===== src/rtl/local_node.sv =====
// local_node: traffic endpoint on a router's Local port.
//
// Generator side injects PACKETS single-flit packets whose value is a pseudo-random destination
// node ID (never this node's own ID). Sink side acknowledges every flit the router delivers,
// after ACK_DELAY wait cycles, and counts flits whose value differs from ID as errors.
//
// Ports:
//   clk_i          clock, all state changes on the rising edge
//   reset_i        synchronous active-high reset
//   enable_i       lets the generator count gap cycles and launch flits
//   tx_req_o       request toward router rx_req[4]
//   tx_ack_i       acknowledge from router rx_ack[4]
//   tx_data_o      flit toward router (destination node ID)
//   rx_req_i       request from router tx_req[4]
//   rx_ack_o       acknowledge toward router tx_ack[4]
//   rx_data_i      flit from router
//   sent_count_o   flits injected (saturating)
//   recv_count_o   flits received (saturating)
//   err_count_o    received flits not addressed to ID (saturating)
//   done_o         all PACKETS flits injected
//
// SIZE must not exceed 16: the candidate destination is taken from the low SIZE LFSR bits.
module local_node #(
   parameter int          ID         = -1,
   parameter int unsigned SIZE       = 8,
   parameter int unsigned NODE_COUNT = 16,
   parameter int unsigned PACKETS    = 16,
   parameter int unsigned GAP        = 4,
   parameter int unsigned ACK_DELAY  = 0,
   parameter logic [15:0] SEED       = 16'hACE1
) (
   input  logic            clk_i,
   input  logic            reset_i,
   input  logic            enable_i,
   output logic            tx_req_o,
   input  logic            tx_ack_i,
   output logic [SIZE-1:0] tx_data_o,
   input  logic            rx_req_i,
   output logic            rx_ack_o,
   input  logic [SIZE-1:0] rx_data_i,
   output logic [15:0]     sent_count_o,
   output logic [15:0]     recv_count_o,
   output logic [15:0]     err_count_o,
   output logic            done_o
);

   localparam logic [SIZE:0]   NcW     = (SIZE+1)'(NODE_COUNT);
   localparam logic [SIZE:0]   IdW     = (SIZE+1)'(ID);
   localparam logic [SIZE-1:0] IdS     = SIZE'(ID);
   localparam logic [SIZE-1:0] NextS   = SIZE'((ID + 1) % int'(NODE_COUNT));
   localparam logic [15:0]     GapW    = 16'(GAP);
   localparam logic [15:0]     PktW    = 16'(PACKETS);
   localparam logic [15:0]     AckLast = (ACK_DELAY == 0) ? 16'd0 : 16'(ACK_DELAY - 1);

   typedef enum logic [1:0] {GenIdle, GenGap, GenSend, GenDone} gen_state_e;
   typedef enum logic [1:0] {SnkIdle, SnkWait, SnkAck} snk_state_e;

   function automatic logic [15:0] sat_inc(input logic [15:0] v);
      return (v == 16'hFFFF) ? v : v + 16'd1;
   endfunction

   gen_state_e      gen_state_q, gen_state_d;
   snk_state_e      snk_state_q, snk_state_d;
   logic [15:0]     lfsr_q, lfsr_d, lfsr_next;
   logic [15:0]     gap_cnt_q, gap_cnt_d;
   logic [15:0]     dly_cnt_q, dly_cnt_d;
   logic [15:0]     sent_q, sent_d, sent_inc;
   logic [15:0]     recv_q, recv_d;
   logic [15:0]     err_q, err_d;
   logic            tx_req_q, tx_req_d;
   logic [SIZE-1:0] tx_data_q, tx_data_d;
   logic            rx_ack_q, rx_ack_d;
   logic            done_q, done_d;
   logic            lfsr_fb;
   logic [SIZE:0]   cand;
   logic [SIZE-1:0] dest;

   // Fibonacci LFSR, taps 16,14,13,11, shifting toward bit 0
   assign lfsr_fb   = lfsr_q[0] ^ lfsr_q[2] ^ lfsr_q[3] ^ lfsr_q[5];
   assign lfsr_next = {lfsr_fb, lfsr_q[15:1]};

   // Extra top bit lets NODE_COUNT reach 2^SIZE
   assign cand     = {1'b0, lfsr_q[SIZE-1:0]} % NcW;
   assign dest     = (cand == IdW) ? NextS : cand[SIZE-1:0];
   assign sent_inc = sat_inc(sent_q);

   // Generator
   always_comb begin
      gen_state_d = gen_state_q;
      gap_cnt_d   = gap_cnt_q;
      tx_data_d   = tx_data_q;
      sent_d      = sent_q;
      lfsr_d      = lfsr_q;
      unique case (gen_state_q)
         GenIdle: begin
            if (PACKETS == 0) begin
               gen_state_d = GenDone;
            end else if (enable_i) begin
               gen_state_d = GenGap;
               gap_cnt_d   = '0;
            end
         end
         GenGap: begin
            // enable_i low freezes the whole gap phase, launch included
            if (enable_i) begin
               if (gap_cnt_q == GapW) begin
                  gen_state_d = GenSend;
                  tx_data_d   = dest;
               end else begin
                  gap_cnt_d = gap_cnt_q + 16'd1;
               end
            end
         end
         GenSend: begin
            if (tx_ack_i) begin
               sent_d = sent_inc;
               lfsr_d = lfsr_next;
               if (sent_inc == PktW) begin
                  gen_state_d = GenDone;
               end else begin
                  gen_state_d = GenGap;
                  gap_cnt_d   = '0;
               end
            end
         end
         GenDone: gen_state_d = GenDone;
         default: gen_state_d = GenIdle;
      endcase
      tx_req_d = (gen_state_d == GenSend);
      done_d   = (gen_state_d == GenDone);
   end

   // Sink
   always_comb begin
      snk_state_d = snk_state_q;
      dly_cnt_d   = dly_cnt_q;
      rx_ack_d    = 1'b0;
      recv_d      = recv_q;
      err_d       = err_q;
      unique case (snk_state_q)
         SnkIdle: begin
            if (rx_req_i) begin
               if (ACK_DELAY == 0) begin
                  snk_state_d = SnkAck;
                  rx_ack_d    = 1'b1;
               end else begin
                  snk_state_d = SnkWait;
                  dly_cnt_d   = '0;
               end
            end
         end
         SnkWait: begin
            if (dly_cnt_q == AckLast) begin
               snk_state_d = SnkAck;
               rx_ack_d    = 1'b1;
            end else begin
               dly_cnt_d = dly_cnt_q + 16'd1;
            end
         end
         SnkAck: begin
            // rx_ack_o is high this cycle and the router holds rx_req, so this edge transfers
            snk_state_d = SnkIdle;
            recv_d      = sat_inc(recv_q);
            if (rx_data_i != IdS) begin
               err_d = sat_inc(err_q);
            end
         end
         default: snk_state_d = SnkIdle;
      endcase
   end

   always_ff @(posedge clk_i) begin
      if (reset_i) begin
         gen_state_q <= GenIdle;
         snk_state_q <= SnkIdle;
         lfsr_q      <= SEED;
         gap_cnt_q   <= '0;
         dly_cnt_q   <= '0;
         sent_q      <= '0;
         recv_q      <= '0;
         err_q       <= '0;
         tx_req_q    <= 1'b0;
         tx_data_q   <= '0;
         rx_ack_q    <= 1'b0;
         done_q      <= 1'b0;
      end else begin
         gen_state_q <= gen_state_d;
         snk_state_q <= snk_state_d;
         lfsr_q      <= lfsr_d;
         gap_cnt_q   <= gap_cnt_d;
         dly_cnt_q   <= dly_cnt_d;
         sent_q      <= sent_d;
         recv_q      <= recv_d;
         err_q       <= err_d;
         tx_req_q    <= tx_req_d;
         tx_data_q   <= tx_data_d;
         rx_ack_q    <= rx_ack_d;
         done_q      <= done_d;
      end
   end

   assign tx_req_o     = tx_req_q;
   assign tx_data_o    = tx_data_q;
   assign rx_ack_o     = rx_ack_q;
   assign sent_count_o = sent_q;
   assign recv_count_o = recv_q;
   assign err_count_o  = err_q;
   assign done_o       = done_q;

endmodule


===== config.mk =====
export PLATFORM = ihp-sg13g2
export DESIGN_NAME = local_node
export DESIGN_NICKNAME = d
export VERILOG_FILES = /design/src/rtl/local_node.sv
export SDC_FILE = /design/constraint.sdc
export NUM_CORES = 1
export LEC_CHECK = 0
export ABC_CLOCK_PERIOD_IN_PS = 2700
export BUFFER_PORTS_ARGS = -buffer_cell sg13g2_buf_4
export CAP_MARGIN = 15
export CORE_MARGIN = 25
export CORE_UTILIZATION = 45
export CTS_BUF_LIST = sg13g2_buf_4
export DETAILED_ROUTE_END_ITERATION = 10
export PLACE_DENSITY = 0.73
export SLEW_MARGIN = 20
export SYNTH_ARGS = -nofsm -noshare
export SYNTH_HDL_FRONTEND = slang
export SYNTH_SLANG_ARGS = --single-unit

===== constraint.sdc =====
create_clock -name clk_i -period 2.7 [get_ports clk_i]
set_input_delay 0.54 -clock clk_i [delete_from_list [all_inputs] [get_ports clk_i]]
set_output_delay 0.54 -clock clk_i [all_outputs]
set_load 0.01 [all_outputs]

Yosys cells after proc, flatten, opt, wreduce, memory -nomap -nowiden
Cells that the tools add are included.
{"block": "word_totals", "in_bits": 13, "regBits": 107, "word_cells": 73, "out_inout_bits": 59}
{"block": "op_classes", "addsub": 5, "bitwise": 6, "mux": 19, "n_eq_ne": 20, "n_reduce_logical": 11}
{"op": "$mux 16", "count": 6}
{"op": "$add 16x1->16 const B", "count": 5}
{"op": "$eq 16x16->1 const B", "count": 3}
{"op": "$pmux 16 s3", "count": 1}
{"op": "$eq 16x3->1 const B", "count": 1}
{"op": "$eq 16x5->1 const B", "count": 1}
{"op": "$logic_not 16->1", "count": 1}
{"op": "$mux 2", "count": 7}
{"op": "$ne 2x2->1 const B", "count": 7}
{"op": "$eq 2x2->1 const B", "count": 5}
{"op": "$ne 8x8->1 const B", "count": 1}
{"op": "$pmux 2 s4", "count": 1}
{"op": "$reduce_and 2->1", "count": 4}
{"op": "$reduce_and 3->1", "count": 2}
{"op": "$reduce_and 6->1", "count": 1}
{"op": "$eq 2x1->1 const B", "count": 2}
{"op": "$logic_not 2->1", "count": 2}
{"op": "$pmux 2 s2", "count": 1}
{"op": "$not 1->1", "count": 3}
{"op": "$reduce_bool 3->1", "count": 1}
{"op": "$xor 1x1->1", "count": 3}
{"op": "$mux 1", "count": 2}
{"op": "$pmux 1 s2", "count": 1}

Logic depth before layout (Yosys ltp)
Gate-level depths: netlist of run 1.
{"block": "depth", "ltp_word": 7, "mapped_depth": 8, "ltp_nobuf": 5}

Least setup slack after synthesis of run 1
Ideal clock, no wire load.
{"block": "synth_path", "kind": "input -> register", "from": "input tx_ack_i", "to": "register sent_q[12] (netlist: sent_count_o[12])", "setup_ns": 0.126, "t_required_ns": 2.574, "n_path_buf": 1, "path_slack_ns": 1.269, "path_stages": 6, "arrival_time_ns": 1.305, "path_cell_list": "nor2b_1 and4_1 buf_1 nor2b_2 and4_1 nor3_1"}
{"block": "synth_between", "elab_chain_cells": 1}
{"item": "from (decl)", "line": "36", "rtl": "input logic tx_ack_i,"}
{"item": "$reduce_and 2->1 (no source line)"}
{"item": "to (signal assigned)", "line": "192", "rtl": "sent_q <= sent_d;"}
{"item": "to (decl)", "line": "67", "rtl": "logic [15:0] sent_q, sent_d, sent_inc;"}
Every way passes these cells.
A chain may end at the register's enable or synchronous reset.

Final worst setup path of run 1
{"block": "layout_path", "from": "register recv_q[11] (netlist: recv_count_o[11])", "to": "register recv_q[0] (netlist: recv_count_o[0])"}
{"block": "layout_between", "elab_chain_cells": 3}
{"item": "from (decl)", "line": "68", "rtl": "logic [15:0] recv_q, recv_d;"}
{"item": "from (signal assigned)", "line": "193", "rtl": "recv_q <= recv_d;"}
{"item": "$eq 16x16->1", "line": "59", "rtl": "return (v == 16'hFFFF) ? v : v + 16'd1;"}
{"item": "$not 1->1 (no source line)"}
{"item": "$reduce_and 2->1 (no source line)"}
Every way passes these cells.

==> impl_metrics.csv, run 1 <==
group,metric,value,unit
sta,worst_slew_pin_slew,0.456,ns
floorplan,rows,36,
routing,first_pass_iters,4,
sta,setup_viol,0,
place,io_buffers,67,
clock_tree,cts_resized,0,
hold_path,hold_class,"flop to flop",
critical_path,cp.required,2.87,ns
critical_path,cpPeakStageDelay,0.42,ns
sta,drv_fanout,1,
logic_synthesis,synth_area,0.00858,sq mm
sta,period_minus_slack,1.53,ns
logic_synthesis,synthCells,539,
sta,fmax,656,MHz
routing,drt-total-wl,15900,microns
critical_path,reg2reg_slack,1.17,ns
clock_tree,cts_hold_buf,0,
floorplan,floorplan.initialDensity,45.9,%
clock_tree,cts_tree,"built",
clock_tree,numClockSinks,90,
logic_synthesis,ys_warn_count,1,
place,gp_congestion,0.557,
critical_path,critPathMaxFanout,8,
power_and_ir_drop,switchingPower,365,uW
clock_tree,cts.path.max_buffers,2,
routing,drt_iter0_markers,308,
place,dp_hpwl,12300,microns
critical_path,r2r_start,"recv_count_o[11]",
outcome,failed_checks,"fanout limit",
routing,wl_metal3,7180,microns
cells_and_area,layout.nets,714,
critical_path,cp-end-kind,"flop",
grt,busiest_layer,"Metal2",
grt,use_metal2,15.3,%
hold_path,hp-start,"lfsr_q[4]",
routing,wl_per_cell,22.6,microns
routing,via_per_inst,5.79,
cells_and_area,drive_gt1_share,12.8,%
sta,max_slew_margin,81.8,%
hold_path,hold-path-endpoint,"lfsr_q[3]",
critical_path,criticalPathCategory,"flop to flop",
clock_tree,clock_latency,0.29,ns
cells_and_area,n_antenna_cell,0,
routing,drtAntennaViolNets,0,
routing,wl_metal2,8510,microns
grt,grtUsageTotal,6.11,%
hold_path,min_path_cells,2,
routing,drc,0,
clock_tree,cts_made_buffers,17,
clock_tree,clk_pin_slew_worst_paths,0.05,ns
flow_run,cap_viol_max_count,0,
cells_and_area,syn_to_final_growth,20.6,%
cells_and_area,final_cells,705,
critical_path,rr_worst_depth,5,
logic_synthesis,yosys.area.top_type,"dfrbpq_1",
grt,grt_pass1_vias,4066,
power_and_ir_drop,pwr-share-comb,3.4,%
grt,grt-ovfl-total,0,
outcome,outcome,"finished, violations left",
power_and_ir_drop,switching_share,15.1,%
critical_path,start_kind,"flop",
logic_synthesis,ys_seq_area_share,51.4,%
sta,slew_violations,0,
sta,skew,0.00843,ns
floorplan,core,0.0187,sq mm
grt,antenna_found_initial,0,
power_and_ir_drop,p_leak,566,nW
logic_synthesis,synth-seq-cells,90,
critical_path,critPathSlowestCell,"nand4_1",
power_and_ir_drop,power_frac_seq,74.4,%
sta,period_share,56.5,%
logic_synthesis,syn_avg_cell_area,15.9,sq um
power_and_ir_drop,powerDensity,234,mW/mm^2
routing,vias,4081,
grt,use_metal3,9.76,%
place,dp.cells,682,
logic_synthesis,synth_top_area_share,51.4,%
power_and_ir_drop,total_power,2.42,mW
critical_path,rr_endpoint,"recv_count_o[0]",
routing,dr_wl_metal4,247,microns
grt,grt_pass1_wl,26100,microns
sta,hold_viol,0,
cells_and_area,fin_util,55.4,%
floorplan,ioPinCount,72,
sta,fin_setup_tns,0,ns
power_and_ir_drop,ir_drop,0.00280,V
floorplan,taps,0,
sta,rsz0062_at_grt,"false",
critical_path,worst-path-buf-inv,0,
critical_path,cp.arrival,1.70,ns
critical_path,critPathLaunch,"recv_count_o[11]",
grt,grt_max_degree,17,
logic_synthesis,synthDistinctLibCells,31,
floorplan,design.die.area,0.0354,sq mm
logic_synthesis,synth.area.top_cells,"dfrbpq_1, a21oi_1, nand2_1",
critical_path,critical_path.cell_chain,"and4_1 > nand4_1 > nor4_2 > nor2b_1 > mux2_1",
floorplan,die_w,188,microns
clock_tree,post-cts-setup-buffers,0,
clock_tree,root_buffer,"buf_4",
clock_tree,cts-htree-levels,4,
power_and_ir_drop,internal_power,2.05,mW
grt,use_metal4,0,%
critical_path,critical_path.top_delay_family,"simple AND/OR/NAND/NOR gates",
floorplan,dieHeight,188,microns
power_and_ir_drop,p_clk_share,22.3,%
## cell usage in the layout (no fill, tap or decap), drive strengths merged
cell / count
a21oi: 51
a221oi: 2
a22oi: 3
and2: 17
and3: 10
and4: 10
buf: 105
dfrbpq: 90
inv: 27
mux2: 7
nand2: 61
nand2b: 7
nand3: 32
nand3b: 2
nand4: 24
nor2: 55
nor2b: 20
nor3: 27
nor4: 22
o21ai: 18
or4: 1
tiehi: 90
tielo: 4
xnor2: 12
xor2: 8
## synth_stat cells
cell type and count:
nand3_1 32, tiehi 1, or4_1 1, nor3_2 1, nor4_2 2, nor3_1 26, inv_1 21, xor2_1 8
and4_1 10, nand2_1 61, nor4_1 20, a22oi_1 3, xnor2_1 12, buf_2 9, a21oi_1 49, mux2_1 7
nand2b_1 7, buf_1 27, a21oi_2 2, dfrbpq_1 90, nor2b_1 19, buf_8 1, nand3b_1 2, tielo 1
nand4_1 24, o21ai_1 18, nor2b_2 1, and2_1 17, and3_1 10, nor2_1 55, a221oi_1 2
## flip-flops by register name, indices dropped and copies added, names as in the netlist, 2 cells and up
register / cells
recv_count_o: 16
err_count_o: 16
gap_cnt_q: 16
tx_data_o: 4
gen_state_q: 2
lfsr_q: 16
sent_count_o: 16
## layout make-up
cell class	instances	area (sq um)
Inverter	21	114
Timing Repair Buffer	88	1120
Multi-Input combinational cell	389	3740
Clock inverter	6	32.7
Tie cell	94	682
Sequential cell	90	4410
Fill cell	1045	8330
Clock buffer	17	247
## power groups by stage
stage | Clock, mW | Combinational [mW] | Sequential [mW]
3_3_place_gp | 0 | 0.0770 | 1.82
5_1_grt | 0.610 | 0.0921 | 1.80
4_1_cts | 0.559 | 0.0792 | 1.80
6_report | 0.539 | 0.0812 | 1.80
3_5_place_dp | 0 | 0.0790 | 1.82
2_1_floorplan | 0 | 0.0569 | 1.82
## layer usage
metal	part of all wire (%)	vias up
Metal4	1.5	0
Metal3	45	67
Metal5	0	-
Metal1	-	2159
Metal2	53	1855
## tightest hold or removal path, cell delays in order (launching register included)
cell	delay, ns
dfrbpq_1	0.18
nand2_1	0.03
a21oi_1	0.05
## worst max path at each step
stage / end / slack (ns) / depth (start not counted)
final: recv_count_o[0] / 1.17 / 5
after global routing: gap_cnt_q[0] / 1.03 / 5
after CTS: recv_count_o[0] / 1.15 / 5
after detailed placement: lfsr_q[14] / 1.07 / 7
after global placement: lfsr_q[4] / 1.11 / 7
after floorplan: sent_count_o[12] / 1.27 / 6
## cell families after synthesis
logic type | Yosys count | synth area share (%)
AO/OA/AOI/OAI | 74 | 8.14
other | 2 | 0.169
multiplexers | 7 | 1.48
XOR/XNOR | 20 | 3.38
buffers and inverters | 58 | 4.84
AND/OR/NAND/NOR | 288 | 30.6
flip-flops | 90 | 51.4
## through the flow
stage / setup WS (ns) / instance area (sq um) / hold slack, ns
6_report: 1.17 / 10300 / 0.301
5_1_grt: 1.03 / 10300 / 0.319
4_1_cts: 1.15 / 10300 / 0.302
3_5_place_dp: 1.07 / 10100 / 0.289
3_3_place_gp: 1.11 / 10100 / 0.284
2_1_floorplan: 1.27 / 9240 / 0.273
No activity file was read; power rests on OpenSTA's default activity.
==> run 2, diff against run 1 <==
ABC_AREA = 1   (was default)
ABC_CLOCK_PERIOD_IN_PS = 1200   (was 2700)
PLACE_DENSITY = 0.76   (was 0.73)
clock period = 1.2 ns   (was 2.7 ns; I/O delays follow)
==> run 2 against run 1 <==
  * The run ends with fanout limit, setup timing unresolved
  * Combinational power increased to 4.2 times the previous value
  * Via count increased by 27%
  * Clock skew increased by 0.0056 ns
  * Fmax decreased by 20%
  * Global-route usage increased by 1.4 points
  * Flip-flop and latch count unchanged
  * Sequential share of layout area decreased by 8.3 points
  * Utilization increased by 14 points
  * Total power increased by 130%
  * Non-clock buffer count increased by 222
  * Largest power group unchanged
==> impl_metrics.csv, run 2 <==
group,metric,value,unit
sta,rsz0062_at_grt,"true",
routing,drtAntennaViolNets,0,
critical_path,crit_end,"gap_cnt_q[1]",
critical_path,cp.arrival,2.08,ns
cells_and_area,layout_commonest_cell,"buf_1",
routing,first_pass_iters,4,
cells_and_area,seqCellArea,0.00444,sq mm
sta,finalWorstSetupSlack,-0.711,ns
power_and_ir_drop,p_leak,448,nW
cells_and_area,multi_input_area,0.00397,sq mm
clock_tree,numClockSinks,90,
logic_synthesis,synth_top_area_share,51.7,%
logic_synthesis,ys_seq_area_share,51.7,%
logic_synthesis,synth-compound-area-share,9.77,%
cells_and_area,final_area,0.0129,sq mm
outcome,failed_checks,"fanout limit, setup timing",
clock_tree,clock_latency,0.31,ns
logic_synthesis,synthSimpleGateAreaFrac,29.3,%
critical_path,reg2reg_slack,-0.71,ns
floorplan,die_w,188,microns
sta,drv_fanout,1,
sta,worst_slew_pin_slew,0.239,ns
logic_synthesis,yosys.area.top_type,"dfrbpq_1",
critical_path,start_kind,"flop",
floorplan,design.die.area,0.0352,sq mm
place,gp_congestion,0.493,
routing,drc,0,
logic_synthesis,synthCells,573,
grt,grt_pass1_vias,4973,
floorplan,taps,0,
logic_synthesis,synth.area.top_cells,"dfrbpq_1, nor2_1, nand2_1",
logic_synthesis,synth_mux_area_share,0,%
cells_and_area,layout.nets,981,
logic_synthesis,ys_warn_count,1,
routing,vias,5192,
sta,fin_hold_ws,0.118,ns
critical_path,cp.required,1.37,ns
routing,drt-total-wl,20400,microns
routing,wl_per_cell,20.8,microns
place,dp.cells,881,
logic_synthesis,synth_area,0.00852,sq mm
sta,skew,0.0140,ns
sta,setup_viol,62,
power_and_ir_drop,ir_drop,0.00466,V
cells_and_area,mostFrequentLayoutCells,"buf_1, buf_4, tiehi",
logic_synthesis,synth_common_cells,"dfrbpq_1, nor2_1, inv_1",
logic_synthesis,synth-seq-cells,90,
sta,max_slew_margin,90.5,%
place,io_buffers,67,
sta,fmax,523,MHz
cells_and_area,num-fill-cells,856,
power_and_ir_drop,powerDensity,439,mW/mm^2
clock_tree,cts_made_buffers,17,
cells_and_area,syn_to_final_growth,51.9,%
place,place_ws,-0.554,ns
floorplan,ioPinCount,72,
clock_tree,clk_pin_slew_worst_paths,0.05,ns
place,dp_hpwl,14100,microns
cells_and_area,fin_util,69.5,%
critical_path,criticalPathCategory,"flop to flop",
critical_path,critPathMaxFanout,6,
logic_synthesis,syn_avg_cell_area,14.9,sq um
cells_and_area,final_cells,981,
grt,antenna_found_initial,0,
floorplan,core,0.0186,sq mm
grt,grt_max_degree,17,
cells_and_area,drive_gt1_share,31.3,%
floorplan,rows,36,
power_and_ir_drop,total_power,5.69,mW
sta,hold_viol,0,
clock_tree,cts_tree,"built",
grt,grtUsageTotal,7.51,%
logic_synthesis,synth_comb_area_leader,"simple AND/OR/NAND/NOR gates",
sta,period_share,159,%
routing,drt_iter0_markers,414,
critical_path,rr_worst_depth,17,
flow_run,cap_viol_max_count,0,
routing,via_per_inst,5.29,
clock_tree,cts-htree-levels,4,
clock_tree,cts_hold_buf,0,
clock_tree,root_buffer,"buf_4",
place,dpl-instance-area,0.0114,sq mm
sta,fin_setup_tns,-25.89,ns
outcome,outcome,"finished, violations left",
logic_synthesis,yosys.cell_count.top_type,"dfrbpq_1",
logic_synthesis,synthDistinctLibCells,29,
logic_synthesis,synthXorXnorAreaFrac,1.53,%
logic_synthesis,synthFlopType,"dfrbpq_1",
sta,period_minus_slack,1.91,ns
hold_path,hold_class,"input pin to flop",
floorplan,floorplan.initialDensity,45.8,%
critical_path,r2r_start,"sent_count_o[2]",
grt,grt_pass1_wl,31300,microns
floorplan,dieHeight,188,microns
grt,grt-ovfl-total,0,
sta,slew_violations,0,
critical_path,critPathLaunch,"sent_count_o[2]",
critical_path,rr_endpoint,"gap_cnt_q[1]",
clock_tree,cts.path.max_buffers,2,
critical_path,cp-end-kind,"flop",
cells_and_area,n_antenna_cell,0,
==> run 2: worst min path at each step <==
stage / depth (start not counted) / slack (ns) / to / from
detailed placement: 2 / 0.29 / tx_data_o[2] / tx_data_o[2]
global placement: 2 / 0.28 / tx_data_o[2] / tx_data_o[2]
global route: 2 / 0.09 / snk_state_q[1] / rx_req_i
floorplan: 2 / 0.27 / lfsr_q[14] / lfsr_q[14]
finish: 2 / 0.12 / snk_state_q[1] / rx_req_i
CTS: 2 / 0.10 / rx_ack_o / rx_req_i
==> run 2: cell type report <==
class	instances	share of cell area, %
clock buffers	17	1.91
clock inverters	15	0.631
flip-flops and latches	90	34.3
repair buffers	310	23.8
tie cells	94	5.27
multi-input cells	386	30.7
inverters	69	3.38
==> run 2: repair_timing <==
item | in CTS | in global routing
gates resized for setup | 76 | 88
pin swaps | 24 | 34
setup endpoints to repair | 53 | 70
setup buffers | 71 | 30
==> run 2: logic make-up after synthesis <==
family | after synthesis
other | 2
buffers and inverters | 95
DFF | 90
AOI/OAI and AO/OA | 87
xor gates and xnor gates | 9
and+or+nand+nor | 290
==> run 2: where the power goes <==
part | internal (mW) | total [mW] | switching, mW
Clock | 0.555 | 1.27 | 0.715
Sequential | 4.05 | 4.07 | 0.0170
Combinational | 0.141 | 0.345 | 0.204
==> run 2: worst max-delay path, stage by stage, from the launching register on <==
cell and delay [ns]:
dfrbpq_2 0.19, nand3_1 0.13, nor3_2 0.11, nand4_1 0.13, buf_2 0.12, nor3_2 0.17
nand4_1 0.17, buf_2 0.12, nor3_2 0.10, nor2_2 0.07, nand2_2 0.04, nand2_2 0.04
nand2_2 0.07, nand2_2 0.08, inv_4 0.07, buf_16 0.09, nor2_2 0.03, nor2_1 0.06
==> run 2: routing by layer <==
layer | up-vias | global-route usage [%] | wire (microns)
Metal5 | - | 0 | 15
Metal4 | 2 | 0.348 | 1230
Metal3 | 222 | 10.2 | 7530
Metal2 | 2313 | 20.7 | 11600
Metal1 | 2655 | - | -
==> run 3, diff against run 2 <==
BUFFER_PORTS_ARGS = default   (was -buffer_cell sg13g2_buf_4)
DONT_BUFFER_PORTS = 1   (was default)
PLACE_DENSITY = 0.71   (was 0.76)
==> run 3 against run 2 <==
  * Hold slack got worse by 0.11 ns
  * Highest routed layer is now Metal4
  * Non-clock buffer count fell by 78
  * Setup slack improved by 0.094 ns
  * Largest cell class unchanged
  * The flow still finishes with violations (fanout limit, setup timing)
  * First-iteration DRC count fell by 34%
  * Sequential power barely moved
  * Clock-buffer cell count did not move
  * Fmax rose by 5.2%
==> impl_metrics.csv, run 3 (synthesis results as in run 2) <==
group,metric,value,unit
outcome,outcome,"finished, violations left",
outcome,failed_checks,"fanout limit, setup timing",
place,gp_congestion,0.507,
grt,grt_max_degree,51,
grt,grtUsageTotal,7.15,%
critical_path,r2r_start,"sent_count_o[1]",
critical_path,criticalPathCategory,"flop to flop",
clock_tree,cts.path.max_buffers,2,
floorplan,dieHeight,188,microns
clock_tree,numClockSinks,90,
clock_tree,clock_latency,0.29,ns
grt,antenna_found_initial,0,
sta,fin_hold_ws,0.00365,ns
flow_run,cap_viol_max_count,0,
sta,setup_viol,66,
hold_path,hold_class,"input pin to flop",
critical_path,critPathMaxFanout,6,
critical_path,cp.arrival,1.97,ns
routing,drt-total-wl,19500,microns
hold_path,min_path_cells,1,
place,io_buffers,0,
floorplan,floorplan.initialDensity,45.8,%
power_and_ir_drop,p_leak,481,nW
cells_and_area,syn_to_final_growth,41.5,%
critical_path,start_kind,"flop",
floorplan,taps,0,
floorplan,ioPinCount,72,
cells_and_area,drive_gt1_share,27.7,%
sta,hold_viol,0,
critical_path,rr_endpoint,"tx_req_o",
routing,wl_per_cell,21.5,microns
floorplan,design.die.area,0.0352,sq mm
critical_path,reg2reg_slack,-0.62,ns
floorplan,rows,36,
clock_tree,cts-htree-levels,4,
clock_tree,root_buffer,"buf_4",
routing,via_per_inst,5.24,
routing,drc,0,
sta,slew_violations,0,
floorplan,die_w,188,microns
sta,drv_fanout,1,
cells_and_area,n_antenna_cell,0,
place,dp_hpwl,13500,microns
clock_tree,cts_tree,"built",
critical_path,rr_worst_depth,15,
hold_path,hold-path-endpoint,"sent_count_o[1]",
critical_path,cp-end-kind,"flop",
critical_path,cp.required,1.35,ns
grt,grt_pass1_wl,29900,microns
place,dp.cells,821,
routing,vias,4734,
sta,max_slew_margin,91.4,%
grt,grt_pass1_vias,4674,
hold_path,hp-start,"reset_i",
sta,period_share,151,%
routing,drt_iter0_markers,274,
power_and_ir_drop,powerDensity,468,mW/mm^2
routing,drtAntennaViolNets,0,
cells_and_area,layout.nets,903,
sta,fin_setup_tns,-22.26,ns
floorplan,core,0.0186,sq mm
clock_tree,cts_made_buffers,17,
sta,rsz0062_at_grt,"true",
routing,first_pass_iters,4,
sta,finalWorstSetupSlack,-0.617,ns
clock_tree,cts_hold_buf,1,
power_and_ir_drop,ir_drop,0.0101,V
cells_and_area,final_cells,903,
cells_and_area,mostFrequentLayoutCells,"buf_1, tiehi, dfrbpq_1",
clock_tree,clk_pin_slew_worst_paths,0.05,ns
sta,worst_slew_pin_slew,0.216,ns
grt,grt-ovfl-total,0,
sta,fmax,551,MHz
sta,skew,0.0139,ns
sta,period_minus_slack,1.82,ns
cells_and_area,layout_commonest_cell,"buf_1",
## run 3: cell types whose count changed in the layout (fill, tap and decap cells not counted), sizes merged
cell / delta
dlygate4sd3: +1
buf: -79
## run 3: metal layers
| layer | up-vias | track usage (%) | wire [microns] |
|---|---|---|---|
| Metal3 | 162 | 10.0 | 7130 |
| Metal5 | - | 0 | 0 |
| Metal4 | 0 | 0.249 | 986 |
| Metal2 | 2075 | 19.4 | 11300 |
| Metal1 | 2497 | - | - |
## run 3: per-stage QoR
stage               setup slack [ns]  total power [mW]  utilization [%]  cell area (sq um)
floorplan                     -0.567              4.31                -               9280
global placement              -0.474              4.37             56.5              10500
detailed placement            -0.562              4.38             56.5              10500
CTS                           -0.574              5.65             62.3              11600
global route                  -0.788              5.84             64.8              12100
finish                        -0.617              5.65             64.8              12100
## run 3: power breakdown
part,switching (mW),internal [mW]
Combinational,0.180,0.127
Sequential,0.0167,4.05
Clock,0.714,0.556
## run 3: timing repair
action | in CTS | in global routing
gates cloned | 0 | 0
pin swaps | 43 | 49
setup endpoints to repair | 52 | 74
setup buffers | 68 | 32
endpoints found under the hold margin | 1 | 6
gates resized for setup | 74 | 106
## run 3: area by class of cell
type	count	area [sq um]
Fill cell	931	6560
Sequential cell	90	4440
Multi-Input combinational cell	386	3990
Timing Repair Buffer	232	2170
Tie cell	94	682
Inverter	69	441
Clock buffer	17	247
Clock inverter	15	81.6
## run 3: worst max-delay path, stage by stage, from the launching register on
cell	delay [ns]
dfrbpq_2	0.20
nand3_1	0.12
nor3_2	0.11
nand4_1	0.17
nor3_2	0.14
buf_2	0.13
nand3_1	0.09
inv_1	0.07
nor2_2	0.04
nor3_2	0.10
nand2_2	0.07
nand2_2	0.04
nand2_2	0.09
buf_1	0.11
and2_1	0.10
nor3_2	0.09
## run 3: how the worst max path moves through the flow
stage / startpoint / slack (ns) / cells past startpoint / to
6_report: sent_count_o[1] / -0.62 / 15 / tx_req_o
3_3_place_gp: sent_count_o[2] / -0.47 / 19 / gap_cnt_q[4]
5_1_grt: sent_count_o[0] / -0.79 / 15 / tx_req_o
3_5_place_dp: sent_count_o[1] / -0.56 / 13 / tx_req_o
2_1_floorplan: sent_count_o[2] / -0.57 / 16 / gap_cnt_q[5]
4_1_cts: sent_count_o[1] / -0.57 / 15 / gap_cnt_q[9]
